**src/rtl/vme_system_arbiter_if.sv**
```systemverilog
// vme_system_arbiter_if
// Groups the VME arbitration and data-strobe backplane signals seen by the slot-1
// system controller. All signals are active-low, as they are on the backplane.
//   vme_br_n[3:0]    bus request levels 3..0          (bus -> arbiter)
//   vme_bbsy_n       bus busy                         (bus -> arbiter)
//   vme_ds_n[1:0]    data strobes DS1/DS0             (bus -> arbiter)
//   vme_dtack_n      data acknowledge                 (bus -> arbiter)
//   vme_berr_n       bus error from another source    (bus -> arbiter)
//   vme_bg_out_n     bus grant daisy-chain start      (arbiter -> bus)
//   vme_bclr_n       bus clear to current owner       (arbiter -> bus)
//   vme_berr_out_n   bus-timeout error                (arbiter -> bus)
// Modport master is the arbiter side; modport slave is the backplane side.
interface vme_system_arbiter_if;
  logic [3:0] vme_br_n;
  logic       vme_bbsy_n;
  logic [1:0] vme_ds_n;
  logic       vme_dtack_n;
  logic       vme_berr_n;
  logic [3:0] vme_bg_out_n;
  logic       vme_bclr_n;
  logic       vme_berr_out_n;

  modport master (
    input  vme_br_n, vme_bbsy_n, vme_ds_n, vme_dtack_n, vme_berr_n,
    output vme_bg_out_n, vme_bclr_n, vme_berr_out_n
  );

  modport slave (
    output vme_br_n, vme_bbsy_n, vme_ds_n, vme_dtack_n, vme_berr_n,
    input  vme_bg_out_n, vme_bclr_n, vme_berr_out_n
  );
endinterface

```
**src/rtl/vme_system_arbiter.sv**
```systemverilog
// vme_system_arbiter
// VME slot-1 system controller: arbitrates BR3..BR0, starts the BG daisy chains,
// drives BCLR to the current owner (fixed priority only) and times out data strobes
// that nobody answers by asserting BERR.
// Ports:
//   clock        system clock
//   reset        asynchronous, active-low
//   enable       high = slot-1 controller active; low forces IDLE and inactive outputs
//   bus          backplane signals (master modport of vme_system_arbiter_if)
//   grant_level  level of the current or most recent grant
//   arb_busy     high while the arbiter FSM is not IDLE
module vme_system_arbiter #(
  parameter int ROUND_ROBIN   = 0,
  parameter int GRANT_TIMEOUT = 64,
  parameter int BUS_TIMEOUT   = 800,
  parameter int TIMER_WIDTH   = 10
) (
  input  logic                       clock,
  input  logic                       reset,
  input  logic                       enable,
  vme_system_arbiter_if.master       bus,
  output logic [1:0]                 grant_level,
  output logic                       arb_busy
);

  localparam bit                   RR         = (ROUND_ROBIN != 0);
  localparam logic [TIMER_WIDTH-1:0] GRANT_LAST = TIMER_WIDTH'(GRANT_TIMEOUT - 1);
  localparam logic [TIMER_WIDTH-1:0] BUS_LAST   = TIMER_WIDTH'(BUS_TIMEOUT - 1);

  typedef enum logic [1:0] {IDLE, GRANT, BUSY} state_t;

  // Two-flop synchronizer, packed {berr, dtack, ds[1:0], bbsy, br[3:0]}
  logic [8:0] sync1, sync2;

  always_ff @(posedge clock or negedge reset) begin
    if (!reset) begin
      sync1 <= '1;
      sync2 <= '1;
    end else begin
      sync1 <= {bus.vme_berr_n, bus.vme_dtack_n, bus.vme_ds_n, bus.vme_bbsy_n, bus.vme_br_n};
      sync2 <= sync1;
    end
  end

  logic [3:0] br_act;
  logic       bbsy_act, ds_act, dtack_act, berr_act;

  assign br_act    = ~sync2[3:0];
  assign bbsy_act  = ~sync2[4];
  assign ds_act    = ~&sync2[6:5];
  assign dtack_act = ~sync2[7];
  assign berr_act  = ~sync2[8];

  // Arbiter state
  state_t                 state, state_next;
  logic [1:0]             level, level_next;
  logic [1:0]             ptr, ptr_next;
  logic [TIMER_WIDTH-1:0] gcnt, gcnt_next;
  logic [3:0]             bg_n, bg_n_next;
  logic                   bclr_n, bclr_n_next;

  // Winner selection: walk candidates from lowest to highest priority so the
  // highest-priority active request is the last one written. Fixed priority is
  // the round-robin search with the pointer pinned at 3.
  logic [1:0] pick, base, cand;
  logic       above;

  always_comb begin
    pick = '0;
    cand = '0;
    base = RR ? ptr : 2'd3;
    for (int unsigned k = 0; k < 4; k++) begin
      cand = base - 2'(3 - k);
      if (br_act[cand]) pick = cand;
    end
  end

  assign above = |(br_act >> ({1'b0, level} + 3'd1));

  always_comb begin
    state_next  = state;
    level_next  = level;
    ptr_next    = ptr;
    gcnt_next   = gcnt;
    bg_n_next   = bg_n;
    bclr_n_next = bclr_n;
    if (!enable) begin
      state_next  = IDLE;
      level_next  = 2'd3;
      ptr_next    = 2'd3;
      gcnt_next   = '0;
      bg_n_next   = '1;
      bclr_n_next = 1'b1;
    end else begin
      case (state)
        IDLE: begin
          if (!bbsy_act && |br_act) begin
            level_next = pick;
            bg_n_next  = ~(4'b0001 << pick);
            gcnt_next  = '0;
            state_next = GRANT;
          end
        end
        GRANT: begin
          // BBSY is tested first so it wins over a simultaneous withdrawal
          if (bbsy_act) begin
            state_next = BUSY;
            bg_n_next  = '1;
          end else if (!br_act[level] || gcnt == GRANT_LAST) begin
            state_next = IDLE;
            bg_n_next  = '1;
          end else begin
            gcnt_next = gcnt + TIMER_WIDTH'(1);
          end
        end
        BUSY: begin
          bclr_n_next = !(!RR && above);
          if (!bbsy_act) begin
            state_next  = IDLE;
            bclr_n_next = 1'b1;
            if (RR) ptr_next = level - 2'd1;
          end
        end
        default: begin
          state_next  = IDLE;
          bg_n_next   = '1;
          bclr_n_next = 1'b1;
        end
      endcase
    end
  end

  always_ff @(posedge clock or negedge reset) begin
    if (!reset) begin
      state  <= IDLE;
      level  <= 2'd3;
      ptr    <= 2'd3;
      gcnt   <= '0;
      bg_n   <= '1;
      bclr_n <= 1'b1;
    end else begin
      state  <= state_next;
      level  <= level_next;
      ptr    <= ptr_next;
      gcnt   <= gcnt_next;
      bg_n   <= bg_n_next;
      bclr_n <= bclr_n_next;
    end
  end

  // Bus timer, independent of the arbiter FSM
  logic [TIMER_WIDTH-1:0] bcnt, bcnt_next;
  logic                   berr_out_n, berr_out_n_next;

  always_comb begin
    bcnt_next       = bcnt;
    berr_out_n_next = berr_out_n;
    if (!enable || !ds_act) begin
      bcnt_next       = '0;
      berr_out_n_next = 1'b1;
    end else if (berr_out_n) begin
      // Once asserted, BERR holds (and the count saturates) until the strobes go away
      if (dtack_act || berr_act) begin
        bcnt_next = '0;
      end else if (bcnt == BUS_LAST) begin
        berr_out_n_next = 1'b0;
      end else begin
        bcnt_next = bcnt + TIMER_WIDTH'(1);
      end
    end
  end

  always_ff @(posedge clock or negedge reset) begin
    if (!reset) begin
      bcnt       <= '0;
      berr_out_n <= 1'b1;
    end else begin
      bcnt       <= bcnt_next;
      berr_out_n <= berr_out_n_next;
    end
  end

  assign bus.vme_bg_out_n   = bg_n;
  assign bus.vme_bclr_n     = bclr_n;
  assign bus.vme_berr_out_n = berr_out_n;
  assign grant_level        = level;
  assign arb_busy           = (state != IDLE);

endmodule

```
**src/flat_wrapper.sv**
```systemverilog
// flat-port wrapper written by rule: the top's interface ports become plain ports
module vme_system_arbiter_flat 
#(
  parameter int ROUND_ROBIN   = 0,
  parameter int GRANT_TIMEOUT = 64,
  parameter int BUS_TIMEOUT   = 800,
  parameter int TIMER_WIDTH   = 10
)
  (clock, reset, enable, grant_level, arb_busy, bus_vme_br_n, bus_vme_bbsy_n, bus_vme_ds_n, bus_vme_dtack_n, bus_vme_berr_n, bus_vme_bg_out_n, bus_vme_bclr_n, bus_vme_berr_out_n);
  vme_system_arbiter_if bus_i ();
  input  logic clock;
  input  logic reset;
  input  logic enable;
  output logic [1:0] grant_level;
  output logic arb_busy;
  input wire logic [$bits(bus_i.vme_br_n)-1:0] bus_vme_br_n;
  input wire logic [$bits(bus_i.vme_bbsy_n)-1:0] bus_vme_bbsy_n;
  input wire logic [$bits(bus_i.vme_ds_n)-1:0] bus_vme_ds_n;
  input wire logic [$bits(bus_i.vme_dtack_n)-1:0] bus_vme_dtack_n;
  input wire logic [$bits(bus_i.vme_berr_n)-1:0] bus_vme_berr_n;
  output wire logic [$bits(bus_i.vme_bg_out_n)-1:0] bus_vme_bg_out_n;
  output wire logic [$bits(bus_i.vme_bclr_n)-1:0] bus_vme_bclr_n;
  output wire logic [$bits(bus_i.vme_berr_out_n)-1:0] bus_vme_berr_out_n;
  assign bus_i.vme_br_n = bus_vme_br_n;
  assign bus_i.vme_bbsy_n = bus_vme_bbsy_n;
  assign bus_i.vme_ds_n = bus_vme_ds_n;
  assign bus_i.vme_dtack_n = bus_vme_dtack_n;
  assign bus_i.vme_berr_n = bus_vme_berr_n;
  assign bus_vme_bg_out_n = bus_i.vme_bg_out_n;
  assign bus_vme_bclr_n = bus_i.vme_bclr_n;
  assign bus_vme_berr_out_n = bus_i.vme_berr_out_n;
  vme_system_arbiter #(.ROUND_ROBIN(ROUND_ROBIN), .GRANT_TIMEOUT(GRANT_TIMEOUT), .BUS_TIMEOUT(BUS_TIMEOUT), .TIMER_WIDTH(TIMER_WIDTH)) u_core (.clock(clock), .reset(reset), .enable(enable), .bus(bus_i), .grant_level(grant_level), .arb_busy(arb_busy));
endmodule
```
**config.mk**
```make
export PLATFORM = ihp-sg13g2
export DESIGN_NAME = vme_system_arbiter_flat
export DESIGN_NICKNAME = d
export VERILOG_FILES = /design/src/rtl/vme_system_arbiter_if.sv /design/src/rtl/vme_system_arbiter.sv /design/src/flat_wrapper.sv
export SDC_FILE = /design/constraint.sdc
export NUM_CORES = 1
export LEC_CHECK = 0
export BUFFER_PORTS_ARGS = -buffer_cell sg13g2_buf_2
export CORE_ASPECT_RATIO = 1.4
export CORE_MARGIN = 20
export CORE_UTILIZATION = 55
export DETAILED_ROUTE_END_ITERATION = 8
export GPL_TIMING_DRIVEN = 0
export PLACE_DENSITY = 0.75
export SYNTH_ARGS = -nofsm -noshare
export SYNTH_HDL_FRONTEND = slang
export SYNTH_SLANG_ARGS = --single-unit
```
**constraint.sdc**
```tcl
create_clock -name clock -period 1.65 [get_ports clock]
set_input_delay 0 -clock clock [delete_from_list [all_inputs] [get_ports clock]]
set_output_delay 0 -clock clock [all_outputs]
set_load 0.05 [all_outputs]
```
**ihp-sg13g2_excerpts/config.mk**
```make
# Excerpt of ihp-sg13g2/config.mk
# A value set with ?= is a default, which the design's own settings replace.
export DONT_USE_CELLS += \
sg13g2_lgcp_1 \
sg13g2_sighold \
sg13g2_slgcp_1 \
sg13g2_dfrbp_2
export IO_PLACER_V ?= Metal2
export IO_PLACER_H ?= Metal3
export MIN_ROUTING_LAYER    ?= Metal2
export MAX_ROUTING_LAYER    ?= Metal5
```
**ihp-sg13g2_excerpts/tech.lef**
```lef
# Excerpt of ihp-sg13g2/lef/sg13g2_tech.lef
LAYER Metal2
  TYPE ROUTING ;
  DIRECTION VERTICAL ;
  PITCH 0.48 ;
  WIDTH 0.20 ;
END Metal2
LAYER Metal3
  TYPE ROUTING ;
  DIRECTION HORIZONTAL ;
  PITCH 0.42 ;
  WIDTH 0.20 ;
END Metal3
LAYER Metal4
  TYPE ROUTING ;
  DIRECTION VERTICAL ;
  PITCH 0.48 ;
  WIDTH 0.20 ;
END Metal4
LAYER Metal5
  TYPE ROUTING ;
  DIRECTION HORIZONTAL ;
  PITCH 0.42 ;
  WIDTH 0.20 ;
END Metal5
# Excerpt of ihp-sg13g2/lef/sg13g2_stdcell.lef
SITE CoreSite
  CLASS CORE ;
  SIZE 0.48 BY 3.78 ;
END CoreSite
```
**ihp-sg13g2_excerpts/setRC.tcl**
```tcl
# Excerpt of ihp-sg13g2/setRC.tcl
# Resistance in kohm and capacitance in pF, per um of wire. Final timing uses extracted values instead.
set_layer_rc -layer Metal2 -resistance 2.53519E-03 -capacitance 1.69121E-04
set_layer_rc -layer Metal3 -resistance 1.54329E-03 -capacitance 1.82832E-04
set_layer_rc -layer Metal4 -resistance 6.31424E-04 -capacitance 1.66454E-04
set_layer_rc -layer Metal5 -resistance 6.84051E-04 -capacitance 8.57431E-05
set_wire_rc -signal -resistance 2.07259E-03 -capacitance 1.73072E-04
set_wire_rc -clock -resistance 2.48603E-03 -capacitance 1.44812E-04
```
**ihp-sg13g2_excerpts/cells.lib**
```liberty
/* Excerpt of the cell library that the flow read, with its values unchanged. Cells: for some kinds
   of gate, the type with the most total area after synthesis of the first run. It also covers part
   of the worst setup path after synthesis of the first run. Some of that path's arcs have their
   delay table, in full. Other cells, attributes and tables are omitted. */
/* ihp-sg13g2/lib/sg13g2_stdcell_typ_1p20V_25C.lib */
library (sg13g2_stdcell_typ_1p20V_25C) {
  delay_model : table_lookup;
  capacitive_load_unit (1,pf);
  leakage_power_unit : "1pW";
  time_unit : "1ns";
  voltage_unit : "1V";
  input_threshold_pct_fall : 50;
  input_threshold_pct_rise : 50;
  nom_temperature : 25;
  nom_voltage : 1.2;
  output_threshold_pct_fall : 50;
  output_threshold_pct_rise : 50;
  slew_lower_threshold_pct_fall : 20;
  slew_lower_threshold_pct_rise : 20;
  slew_upper_threshold_pct_fall : 80;
  slew_upper_threshold_pct_rise : 80;
  operating_conditions (sg13g2_stdcell_typ_1p20V_25C) {
    process : 1;
    temperature : 25;
    voltage : 1.2;
  }
  lu_table_template (TIMING_DELAY_7x7ds1) {
    variable_1 : input_net_transition;
    variable_2 : total_output_net_capacitance;
  }
  cell (sg13g2_dfrbpq_1) {
    area : 48.9888;
    cell_leakage_power : 510.516;
    pin (Q) {
      direction : "output";
      function : "IQ";
      timing () {
        related_pin : "CLK";
        timing_sense : non_unate;
        timing_type : rising_edge;
        cell_rise (TIMING_DELAY_7x7ds1) {
          index_1 ("0.0186, 0.0966, 0.174, 0.3294, 0.6408, 1.263, 2.5074");
          index_2 ("0.001, 0.0234, 0.039, 0.0648, 0.108, 0.18, 0.3");
          values ( \
            "0.156312, 0.221556, 0.264872, 0.336742, 0.456284, 0.655461, 0.98727", \
            "0.193883, 0.259702, 0.303134, 0.374646, 0.494267, 0.693571, 1.02603", \
            "0.219552, 0.28525, 0.328671, 0.400172, 0.519756, 0.718981, 1.05283", \
            "0.258003, 0.323679, 0.367198, 0.438686, 0.558207, 0.75734, 1.0894", \
            "0.313349, 0.378983, 0.422406, 0.494019, 0.613563, 0.812697, 1.14462", \
            "0.389671, 0.455303, 0.498808, 0.570266, 0.689911, 0.889149, 1.22102", \
            "0.492522, 0.55849, 0.601935, 0.673454, 0.793027, 0.992345, 1.32417" \
          );
        }
      }
    }
    pin (CLK) {
      direction : "input";
      capacitance : 0.00276968;
    }
    pin (D) {
      direction : "input";
      capacitance : 0.00141962;
    }
    pin (RESET_B) {
      direction : "input";
      capacitance : 0.00508666;
    }
    ff (IQ,IQN) {
      clear : "RESET_B'";
      clocked_on : "CLK";
      next_state : "D";
    }
  }
  cell (sg13g2_inv_1) {
    area : 5.4432;
    cell_leakage_power : 63.0032;
    pin (Y) {
      direction : "output";
      function : "!(A)";
    }
    pin (A) {
      direction : "input";
      capacitance : 0.00286745;
    }
  }
  cell (sg13g2_nand4_1) {
    area : 10.8864;
    pin (Y) {
      direction : "output";
      function : "!(A*B*C*D)";
      timing () {
        related_pin : "C";
        timing_sense : negative_unate;
        timing_type : combinational;
        cell_fall (TIMING_DELAY_7x7ds1) {
          index_1 ("0.0186, 0.0966, 0.174, 0.3294, 0.6408, 1.263, 2.5074");
          index_2 ("0.001, 0.0234, 0.039, 0.0648, 0.108, 0.18, 0.3");
          values ( \
            "0.0791897, 0.257114, 0.379621, 0.581898, 0.920276, 1.48483, 2.42468", \
            "0.10484, 0.287102, 0.410026, 0.612881, 0.951772, 1.51633, 2.45636", \
            "0.122763, 0.31317, 0.436788, 0.639716, 0.978718, 1.5433, 2.48382", \
            "0.149237, 0.359991, 0.487556, 0.692292, 1.03187, 1.59691, 2.53813", \
            "0.184844, 0.43981, 0.57861, 0.793643, 1.13878, 1.70466, 2.64554", \
            "0.231357, 0.56474, 0.728882, 0.968928, 1.3381, 1.91894, 2.86522", \
            "0.305536, 0.750595, 0.96008, 1.24848, 1.67121, 2.30329, 3.28792" \
          );
        }
      }
    }
    pin (A) {
      direction : "input";
      capacitance : 0.00287103;
    }
    pin (B) {
      direction : "input";
      capacitance : 0.00301034;
    }
    pin (C) {
      direction : "input";
      capacitance : 0.00302907;
    }
    pin (D) {
      direction : "input";
      capacitance : 0.00299934;
    }
  }
  cell (sg13g2_nor2_1) {
    area : 7.2576;
    cell_leakage_power : 82.9235;
    pin (Y) {
      direction : "output";
      function : "!(A+B)";
    }
    pin (A) {
      direction : "input";
      capacitance : 0.00304068;
    }
    pin (B) {
      direction : "input";
      capacitance : 0.00291906;
    }
  }
  cell (sg13g2_nor3_1) {
    area : 9.072;
    pin (Y) {
      direction : "output";
      function : "!(A+B+C)";
      timing () {
        related_pin : "B";
        timing_sense : negative_unate;
        timing_type : combinational;
        cell_rise (TIMING_DELAY_7x7ds1) {
          index_1 ("0.0186, 0.0966, 0.174, 0.3294, 0.6408, 1.263, 2.5074");
          index_2 ("0.001, 0.0234, 0.039, 0.0648, 0.108, 0.18, 0.3");
          values ( \
            "0.0713288, 0.270165, 0.406929, 0.632144, 1.00944, 1.63824, 2.68612", \
            "0.0964829, 0.298894, 0.436026, 0.66196, 1.03993, 1.66866, 2.71678", \
            "0.112423, 0.325133, 0.462346, 0.688677, 1.06671, 1.69619, 2.74478", \
            "0.133441, 0.375226, 0.51581, 0.743072, 1.12124, 1.75103, 2.80035", \
            "0.161297, 0.45986, 0.614888, 0.851935, 1.23404, 1.86441, 2.91316", \
            "0.203621, 0.587076, 0.772111, 1.03961, 1.44614, 2.08793, 3.13766", \
            "0.268895, 0.768212, 1.00489, 1.33168, 1.80298, 2.50073, 3.58586" \
          );
        }
      }
    }
    pin (A) {
      direction : "input";
      capacitance : 0.00301098;
    }
    pin (B) {
      direction : "input";
      capacitance : 0.00302226;
    }
    pin (C) {
      direction : "input";
      capacitance : 0.00289876;
    }
  }
  cell (sg13g2_xnor2_1) {
    area : 14.5152;
    cell_leakage_power : 194.767;
    pin (Y) {
      direction : "output";
      function : "!(A^B)";
    }
    pin (A) {
      direction : "input";
      capacitance : 0.00562179;
    }
    pin (B) {
      direction : "input";
      capacitance : 0.00508831;
    }
  }
}
```
# After elaboration in Yosys (flattened, before gate mapping)
# Index checks and enable logic that the tools add are counted.
# word_totals
register_bits,48
out_inout_bits,9
elab_cells,88
in_bits,12
# op_classes
n_bitwise,4
muxes,35
add_sub_neg,3
order_cmp,1
shifts,2
eq_ne,15
reduce_logical,19
# ops
operator,n
$mux W10,8
$add A10 B1 Y10 const B,2
$mux W2,10
$pmux W10 S2,1
$mux W4,4
$pmux W4 S3,1
$eq A10 B10 Y1 const B,1
$eq A10 B6 Y1 const B,1
$ne A3 B2 Y1 const B,3
$mux W1,8
$not A4 Y4,2
$reduce_or A4 Y1,2
$ne A3 B1 Y1 const B,2
$pmux W2 S3,1
$reduce_and A2 Y1,3
$reduce_and A3 Y1,2
$ne A2 B1 Y1 const B,2
$ne A2 B2 Y1 const B,2
$ne A4 B4 Y1 const B,1
$reduce_and A4 Y1,1
$reduce_bool A2 Y1,2
$shl A1 B2 Y4 const A,1
$shr A4 B3 Y4,1
$add A2 B1 Y3 const B,1
12 further kinds,17

# Longest topological paths before layout
# Gate-level depths: netlist of the first run.
# logic_depth
depth_word,9
depth_mapped,6

# Worst setup path before layout of the first run
# Ideal clock, no wire load.
# synth_timing
kind,flip-flop to flip-flop
from,reg u_core.bcnt[2]
to,reg u_core.bcnt[9]
setup_time_ns,0.122
n_path_buf,0
setup_slack_ns,0.469
arrival_ns,1.059
synth_period_minus_slack_ns,1.181
path_stages_with_launch,5
cell_sequence,dfrbpq_1 nand4_1 nor3_1 and4_1 mux2_1
# synth_between
elab_chain_cells,5
# synth_rtl
element,line_no,rtl
start: declaration,vme_system_arbiter.sv:152,"logic [TIMER_WIDTH-1:0] bcnt, bcnt_next;"
start signal: assignment,vme_system_arbiter.sv:178,bcnt <= bcnt_next;
$add A10 B1 Y10,vme_system_arbiter.sv:168,bcnt_next = bcnt + TIMER_WIDTH'(1);
$mux W10,vme_system_arbiter.sv:165,end else if (bcnt == BUS_LAST) begin
$mux W10,vme_system_arbiter.sv:163,if (dtack_act || berr_act) begin
$mux W10,vme_system_arbiter.sv:161,end else if (berr_out_n) begin
$mux W10,vme_system_arbiter.sv:158,if (!enable || !ds_act) begin
# Parallel ways exist; a longest one is shown, timed or not. The select of a mux whose other input is x is not followed.
# A chain may end at the register's enable or synchronous reset.

# Worst setup path in the final report of the first run
# Same ends and word-level chain as after synthesis.

# The excerpt's cells in the synthesized netlist of the first run
# synth_cells_by_type
cell_type,n,total_area_um2
dfrbpq_1,48,2351.5
inv_1,32,174.2
nor2_1,23,166.9
xnor2_1,11,159.7
nor3_1,15,136.1
nand4_1,4,43.5
other types (22),84,881.7
all cells,217,3913.5

# Slew, load and delay along the worst setup path after synthesis of the first run
# Ideal clock, no wire load.
# synth_launch
kind,flip-flop to flip-flop
launch_clk_at_ns,0.0000
# synth_arcs
cell_type,pins,edge_in_out,input_slew_ns,load_pF,arc_delay_ns,out_arrival_ns
dfrbpq_1,CLK->Q,rise->rise,0.0000,0.0117,0.1785,0.1785
nand4_1,C->Y,rise->fall,0.0583,0.0205,0.2491,0.4276
nor3_1,B->Y,fall->rise,0.2548,0.0146,0.2620,0.6896
and4_1,D->X,rise->rise,0.2370,0.0051,0.2166,0.9061
mux2_1,S->X,rise->fall,0.0490,0.0014,0.1529,1.0590
# synth_capture
arrival_ns,1.0590
required_time_ns,1.5282
setup_slack_ns,0.4692

==> impl_metrics.toml, run 1 <==
[detailed_routing]
wl_metal3_um = 2510
wl_metal2_um = 3000
drtIter0Drc = 78
vias = 1557
postRouteAntennaNets = 0
routedWlPerCell_um = 21.2
wirelength_um = 5640
viasPerCell = 5.85
drc = 0
dr.pass1.iters = 4
wl_metal4_um = 127

[sta]
fin_crit_ns = 1.51
slew-limit-headroom_pct = 86.3
fin_skew_ns = 0.00695
rsz0062_at_grt = "no"
hold_viol = 0
fmax_mhz = 662
finalCritPeriodShare_pct = 91.6
slew_violations = 0
tns_ns = 0
drv_fanout = 0
setup_viol = 0
whs_ns = 0.189
worst_slew_pin_slew_ns = 0.344

[global_route]
metal4_usage_pct = 0
track_usage_pct = 5.35
grt_pass1_wl_um = 9090
grtUsagemetal2_pct = 13.6
grt_start_max_net_pins = 9
top_usage_layer = "Metal2"
antenna_found_initial = 0
grt_overflow = 0
grt_util_metal3_pct = 8.41
grt_pass1_vias = 1541

[setup_path]
worst-path-stages = 7
critPathRequiredTime_ns = 1.76
path_max_fanout = 8
critPathSlowestCell = "nand4_1"
critPathKind = "reg -> reg"
cp.arrival_ns = 1.62
cp-end-kind = "register"
crit_path_start_kind = "register"
rr_worst_depth = 7
path_cells = "nand4_1 > nor4_2 > o21ai_1 > buf_4 > buf_1 > and4_1 > mux2_1"
critical_path_buf_inv_count = 2
slowest_delay_ns = 0.33
path_delay_family = "simple AND/OR/NAND/NOR gates"

[clocking]
cts_setup_buffers = 0
clk_latency_ns = 0.23
cts_buffers = 9
cts-root-buf = "buf_4"
cts_resized = 0
clkTransAtPathRegs_ns = 0.05
clock_path_buffers = 2
cts.sinks = 48
htree_num_levels = 3
cts_tree = "done"

[layout]
post-route-util_pct = 66.5
layout.nets = 280
area_growth_pct = 14.0
n_fill_cell = 326
drive_gt1_share_pct = 12.0
antenna_cells = 0
final_cells = 266

[yosys]
syn_area_um2 = 3910
synth_seq_cells = 48
synth_area_per_cell_um2 = 18.0
synth_nets = 229
yosysSeqAreaShare_pct = 60.1
yosys_warnings = 1
yosysUniqueCellTypes = 28
ys.flop_type = "dfrbpq_1"
syn-instance-count = 217

[floorplan]
initial_core_util_pct = 58.3
io_pins = 21
die-area_um2 = 15600
taps = 0
die_x_um = 111
die_h_um = 140
rows = 25
core_area_um2 = 6710

[power_and_ir_drop]
cellLeakagePower_nw = 163
power.total_w = 0.00216
powerDensity_nw_per_um2 = 484
peakVddDrop_mv = 4.32

[hold_path]
hold_path.class = "in -> async"

[place]
dp_cells = 247
dp_hpwl_um = 4080
gp_congestion = 0.503
io_buffers = 20

[run_status]
status = "finished clean"

[run]
drv_cap = 0
==> area by class of cell <==
type,count,area (um2),area share (%)
clock buffers,9,131,2.93
repair buffers,40,417,9.35
flip-flops and latches,48,2350,52.7
multi-input cells,133,1350,30.3
inverters,32,174,3.90
plain buffers,4,36.3,0.813
==> kinds of logic (layout without fill, tap and decap cells) <==
logic type	count (synthesis)	after routing	share of synthesized area, %
xor gates and xnor gates	12	12	4.45
DFF	48	48	60.1
muxes	3	3	1.90
and+or+nand+nor	89	89	21.0
buffers and inverters	36	85	5.38
AOI/OAI and AO/OA	29	29	7.23
==> routing by layer <==
metal   vias up  part of all wire [%]
Metal1      862                     -
Metal2      671                    53
Metal3       24                    45
Metal4        0                   2.3
Metal5        -                     0
==> per-stage QoR <==
stage               area [um2]  setup slack [ns]
detailed placement        4170             0.158
finish                    4460             0.139
global route              4460            0.0336
CTS                       4460             0.127
global placement          4100             0.303
floorplan                 3910             0.469
==> state kept, by name, summed over array words and instances (netlist names), 2 cells and up <==
register,flops
u_core.bcnt,10
u_core.gcnt,10
u_core.state,2
u_core.bus.vme_bg_out_n,4
u_core.sync2,9
u_core.grant_level,2
u_core.sync1,9
==> layout by cell type, fill, tap and decap left out, types with 10 or more instances in the layout <==
master	count
nor3_1	15
nor2_1	23
nand2_1	12
buf_4	10
buf_1	13
dfrbpq_1	48
inv_1	32
o21ai_1	17
buf_2	20
dlygate4sd3_1	10
xnor2_1	11
==> report_power, final <==
group	switching [W]	internal, W
logic	0.0000695	0.0000509
clock network	0.000233	0.000200
registers	0.0000145	0.00159
==> Yosys cell counts, drive strengths merged, types with 4 or more instances <==
cell     n  area share, %
a21o     4            1.3
a21oi    5            1.2
buf      4           0.93
dfrbpq  48             60
inv     32            4.5
nand2   12            2.2
nand2b   4           0.93
nand4    4            1.1
nor2    23            4.3
nor3    15            3.5
nor4     8            2.5
o21ai   17            3.9
or2      7            1.7
xnor2   11            4.1
==> what timing repair did <==
item,in CTS,in global routing
hold buffers,10,0
endpoints found under the setup margin,0,0
endpoints found under the hold margin,11,0
==> final timing paths <==
path	slack [ns]	to	startpoint
min in group clock	0.19	u_core.sync2[5]$_DFF_PN1_	u_core.sync1[5]$_DFF_PN1_
max in group asynchronous	0.65	u_core.sync1[5]$_DFF_PN1_	reset
min	0.19	u_core.bus.vme_berr_out_n$_DFF_PN1_	reset
min reg2reg	0.19	u_core.sync2[5]$_DFF_PN1_	u_core.sync1[5]$_DFF_PN1_
max	0.14	u_core.bcnt[9]$_DFFE_PN0P_	u_core.bcnt[2]$_DFFE_PN0P_
max reg2reg	0.14	u_core.bcnt[9]$_DFFE_PN0P_	u_core.bcnt[2]$_DFFE_PN0P_
No activity file was read; power rests on OpenSTA's default activity.
==> run 2, diff against run 1 <==
Settings changed: BUFFER_PORTS_ARGS -buffer_cell sg13g2_buf_2 to default, DONT_BUFFER_PORTS from default to 1, PLACE_DENSITY 0.75 to 0.71.
==> run 2 against run 1 <==
Against the previous run: flip-flop and latch count is the same; non-clock buffer count shrank 19; global-route usage grew 0.11 points; sequential power is essentially flat; maximum frequency shrank 3.3%; critical path type unchanged; clock power shrank 2%; hold slack lost 0.14 ns.
==> impl_metrics.toml, run 2 (same netlist as run 1, synthesis figures left out) <==
[sta]
tns_ns = 0
fin_crit_ns = 1.56
worst_slew_pin_slew_ns = 0.347
slew-limit-headroom_pct = 86.1
fmax_mhz = 640
slew_violations = 0
fin_skew_ns = 0.00495
hold_viol = 0
setup_viol = 0
drv_fanout = 0
finalCritPeriodShare_pct = 94.7
rsz0062_at_grt = "no"

[clocking]
clock_path_buffers = 2
cts_resized = 0
htree_num_levels = 3
cts_tree = "done"
clk_latency_ns = 0.22
cts-root-buf = "buf_4"
clkTransAtPathRegs_ns = 0.04
cts_buffers = 9
cts.sinks = 48

[floorplan]
taps = 0
rows = 25
initial_core_util_pct = 58.3
io_pins = 21
core_area_um2 = 6710
die-area_um2 = 15600
die_x_um = 111
die_h_um = 140

[global_route]
antenna_found_initial = 0
grt_overflow = 0
track_usage_pct = 5.46
grt_pass1_vias = 1525
grt_pass1_wl_um = 9290
grt_start_max_net_pins = 49

[power_and_ir_drop]
clockPowerShare_pct = 19.8
p_switching_w = 0.000306
p_sw_share_pct = 14.3
seqPwrFrac_pct = 75.1
peakVddDrop_mv = 2.62
internal-power_w = 0.00183
comb_power_share_pct = 5.1
powerDensity_nw_per_um2 = 497
cellLeakagePower_nw = 175

[place]
dp_cells = 220
gp_congestion = 0.480
io_buffers = 0
dp_hpwl_um = 4240
place_area_um2 = 3940

[setup_path]
crit_path_start_kind = "register"
critPathSlowestCell = "nand4_1"
critPathKind = "reg -> reg"
critPathRequiredTime_ns = 1.76
path_delay_family = "simple AND/OR/NAND/NOR gates"
path_max_fanout = 8
cp.arrival_ns = 1.67
slowest_delay_ns = 0.33
cp-end-kind = "register"
path_cells = "nand4_1 > nor4_2 > o21ai_1 > buf_4 > buf_1 > and4_1 > mux2_1"
critical_path_buf_inv_count = 2

[layout]
multi_input_area_um2 = 1350
regArea_um2 = 2350
n_fill_cell = 322
reg_top3 = "u_core.bcnt x10, u_core.gcnt x10"
post-route-util_pct = 64.0
area_growth_pct = 9.78
drive_gt1_share_pct = 4.86
final_area_um2 = 4300
layout.nets = 261
final_cell_mix = "dfrbpq_1, inv_1, nor2_1, o21ai_1, nor3_1"
final_cells = 247
antenna_cells = 0
final_common_cell = "dfrbpq_1"

[detailed_routing]
wirelength_um = 5840
viasPerCell = 6.22
postRouteAntennaNets = 0
drtIter0Drc = 115
vias = 1537
drc = 0
dr.pass1.iters = 4
routedWlPerCell_um = 23.6

[hold_path]
hold_path.class = "in -> reg"

[run_status]
status = "finished clean"

[run]
drv_cap = 0
[run 2: changes by cell type in the layout (fill, tap and decap cells not counted)]
cell and change:
buf_2 -20, dlygate4sd3_1 +1
[run 2: layout make-up]
cell class / instances / area share (%)
clock buffers: 9 / 3.04
inverters: 32 / 4.05
repair buffers: 21 / 5.87
plain buffers: 4 / 0.845
flip-flops and latches: 48 / 54.7
multi-input cells: 133 / 31.5
[run 2: power groups by stage]
| stage | Sequential (W) | Clock, W | Combinational [W] |
|---|---|---|---|
| final | 0.00160 | 0.000424 | 0.000109 |
| after global routing | 0.00160 | 0.000479 | 0.000120 |
| after CTS | 0.00161 | 0.000439 | 0.000106 |
| after detailed placement | 0.00162 | 0 | 0.0000746 |
| after global placement | 0.00162 | 0 | 0.0000704 |
| after floorplan | 0.00162 | 0 | 0.0000610 |
[run 2: timing repair]
item                       CTS  global route
hold buffers                11             0
setup buffers                0             0
hold endpoints to repair    66             0
setup endpoints to repair    0             1
[run 2: metal layers]
layer	global-route usage, %	share of wire (%)	wire length, um	up-vias
Metal2	16.2	61	3550	677
Metal4	0.155	3.0	175	0
Metal3	6.72	36	2110	33
Metal1	-	-	-	827
Metal5	0	0	0	-
[run 2: worst min-delay path, cell delays in order]
cell     delay, ns
o21ai_1       0.07
a21oi_1       0.06
nand2_1       0.05
o21ai_1       0.05
[run 2: per-stage QoR]
stage	setup WS (ns)	power (W)	hold slack [ns]
detailed placement	0.115	0.00170	0.0531
global placement	0.315	0.00169	0.0518
CTS	0.0996	0.00215	0.0374
finish	0.0882	0.00214	0.0449
global route	0.00480	0.00220	0.0370
floorplan	0.469	0.00168	0.0508
[run 2: worst paths after layout]
| path | startpoint | endpoint | slack (ns) | cells past startpoint |
|---|---|---|---|---|
| setup reg to reg | u_core.bcnt[1]$_DFFE_PN0P_ | u_core.bcnt[9]$_DFFE_PN0P_ | 0.09 | 7 |
| setup / recovery | u_core.bcnt[1]$_DFFE_PN0P_ | u_core.bcnt[9]$_DFFE_PN0P_ | 0.09 | 7 |
| min in group asynchronous | reset | u_core.gcnt[6]$_DFFE_PN0P_ | 0.49 | 2 |
| max in group asynchronous | reset | u_core.sync1[4]$_DFF_PN1_ | 0.84 | 3 |
| hold reg to reg | u_core.sync1[8]$_DFF_PN1_ | u_core.sync2[8]$_DFF_PN1_ | 0.20 | 0 |
| hold / removal | enable | u_core.bcnt[8]$_DFFE_PN0P_ | 0.04 | 4 |
==> run 3, diff against run 2 <==
Settings changed: ABC_AREA from default to 1, CAP_MARGIN from default to 10.
==> run 3 against run 2 <==
Against the previous run: register-to-register slack better by 0.16 ns; clock skew up 0.0012 ns; first-iteration DRC count fell by 14%; die area grew 2.1%; largest power group unchanged.
==> impl_metrics.toml, run 3 <==
[clocking]
clkTransAtPathRegs_ns = 0.05
clk_latency_ns = 0.23
cts.sinks = 48
cts_resized = 0
cts_buffers = 9
cts_tree = "done"
cts_setup_buffers = 0
htree_num_levels = 3
cts-root-buf = "buf_4"
clock_path_buffers = 2

[layout]
final_cell_mix = "nand2_1, dfrbpq_1, inv_1, nor2_1, o21ai_1"
drive_gt1_share_pct = 10.1
antenna_cells = 0
reg_top3 = "u_core.bcnt x10, u_core.gcnt x10"
final_common_cell = "nand2_1"
n_fill_cell = 364
layout.nets = 302
area_growth_pct = 9.49
post-route-util_pct = 62.4

[place]
gp_congestion = 0.494
io_buffers = 0
dp_hpwl_um = 3780

[detailed_routing]
dr.pass1.iters = 4
wl_metal2_um = 3260
viasPerCell = 5.61
postRouteAntennaNets = 0
vias = 1616
routedWlPerCell_um = 19.7
wl_metal4_um = 226
wirelength_um = 5680
drc = 0
drtIter0Drc = 99
wl_metal3_um = 2190

[sta]
slew-limit-headroom_pct = 88.9
fin_crit_ns = 1.40
tns_ns = 0
hold_viol = 0
slew_violations = 0
finalCritPeriodShare_pct = 85.0
fin_skew_ns = 0.00620
setup_viol = 0
drv_fanout = 0
fmax_mhz = 713
rsz0062_at_grt = "no"
worst_slew_pin_slew_ns = 0.278

[power_and_ir_drop]
cellLeakagePower_nw = 188
peakVddDrop_mv = 6.94
powerDensity_nw_per_um2 = 521

[yosys]
yosysSeqAreaShare_pct = 58.3
synth_seq_cells = 48
syn-instance-count = 258
yosys-top-cells-area = "dfrbpq_1, nand2_1, inv_1"
synth_common_cells = "nand2_1, dfrbpq_1, inv_1, nor2_1, o21ai_1"
ys.flop_type = "dfrbpq_1"
yosys.area.top_type_share_pct = 58.3
yosysUniqueCellTypes = 20
syn_area_um2 = 4030
synth_area_leader_cell = "dfrbpq_1"
yosysMostFrequentCell = "nand2_1"
synth_nets = 270
yosys_warnings = 1
synth_area_per_cell_um2 = 15.6

[floorplan]
taps = 0
core_area_um2 = 7080
die-area_um2 = 15900
rows = 26
initial_core_util_pct = 57.0
io_pins = 21
die_x_um = 112
die_h_um = 141

[global_route]
antenna_found_initial = 0
grt_pass1_wl_um = 9080
top_usage_layer = "Metal2"
metal4_usage_pct = 0.0925
track_usage_pct = 5.25
grt_pass1_vias = 1588
grt_start_max_net_pins = 49
grt_overflow = 0
grt_util_metal3_pct = 7.02
grtUsagemetal2_pct = 15.0

[hold_path]
hold_path.class = "in -> reg"

[run_status]
status = "finished clean"

[setup_path]
crit_path_start_kind = "register"
path_max_fanout = 8
cp-end-kind = "register"
critPathSlowestCell = "inv_1"
critPathRequiredTime_ns = 1.75
critPathKind = "reg -> reg"
path_cells = "inv_1 > nand3_1 > nor2b_2 > nand2_1 > nand2_1 > nand2_2 > buf_8 > buf_1 > nand2_2 > o21ai_1"
slowest_delay_ns = 0.22
cp.arrival_ns = 1.50
reg2reg_slack_ns = 0.25

[run]
drv_cap = 0
==> run 3: changes by cell type in the layout (fill, tap and decap cells not counted), moves of 4 or more <==
cell     change
a21o_1       -4
a21oi_1     +14
inv_1       +13
nand2_1     +38
nand2_2      +9
nand3_1     +14
nor2_2       +4
nor3_1      -15
nor4_1       -7
o21ai_1      +5
or2_1        -6
xnor2_1     -11
==> run 3: layer usage <==
metal,vias to the layer above,share of wire (%)
Metal3,46,39
Metal1,901,-
Metal4,0,4.0
Metal2,669,57
Metal5,-,0
==> run 3: cells by family after synthesis <==
| family | Yosys count | synth area share, % |
|---|---|---|
| AO/OA/AOI/OAI | 41 | 9.22 |
| XOR/XNOR | 1 | 0.360 |
| flip-flops | 48 | 58.3 |
| buffers and inverters | 49 | 7.56 |
| AND/OR/NAND/NOR | 119 | 24.6 |
==> run 3: final cells by class <==
cell class	count	area (um2)	area share, %
multi-input cells	161	1380	31.2
flip-flops and latches	48	2350	53.2
inverters	46	252	5.71
plain buffers	3	52.6	1.19
repair buffers	21	252	5.71
clock buffers	9	131	2.96
==> run 3: final timing paths <==
kind,startpoint,endpoint,depth (start not counted)
worst min-delay path,enable,u_core.state[1]$_DFFE_PN0P_,4
worst max register to register,u_core.grant_level[1]$_DFFE_PN1P_,u_core.gcnt[5]$_DFFE_PN0P_,10
worst max-delay path,u_core.grant_level[1]$_DFFE_PN1P_,u_core.gcnt[5]$_DFFE_PN0P_,10
min in group asynchronous,reset,u_core.gcnt[8]$_DFFE_PN0P_,2
worst min register to register,u_core.sync1[8]$_DFF_PN1_,u_core.sync2[8]$_DFF_PN1_,0
max in group asynchronous,reset,u_core.bcnt[0]$_DFFE_PN0P_,5
==> run 3: repair_timing <==
item                       in CTS  in global routing
hold buffers                   11                  0
setup endpoints to repair       0                  0
hold endpoints to repair       61                  0
==> run 3: critical path: cells and delay by family (launching register included) <==
kind / cells / cell delay, ns
flops: 1 / 0.19
compound gates: 1 / 0.04
simple gates: 6 / 0.55
buf+inv: 3 / 0.49
==> run 3: stage by stage <==
stage / hold slack [ns] / instances / setup slack [ns] / power [W] / area [um2]
2_1_floorplan: 0.0508 / 258 / 0.592 / 0.00182 / 4030
3_3_place_gp: 0.0515 / 258 / 0.436 / 0.00186 / 4030
3_5_place_dp: 0.0517 / 260 / 0.227 / 0.00186 / 4050
4_1_cts: 0.0117 / 280 / 0.212 / 0.00232 / 4360
5_1_grt: 0.0121 / 288 / 0.0703 / 0.00239 / 4420
6_report: 0.0173 / 288 / 0.248 / 0.00230 / 4420
==> run 3: power breakdown <==
group	internal (W)	switching, W
clock network	0.000200	0.000228
registers	0.00163	0.0000271
logic	0.0000727	0.000139
total	0.00191	0.000394
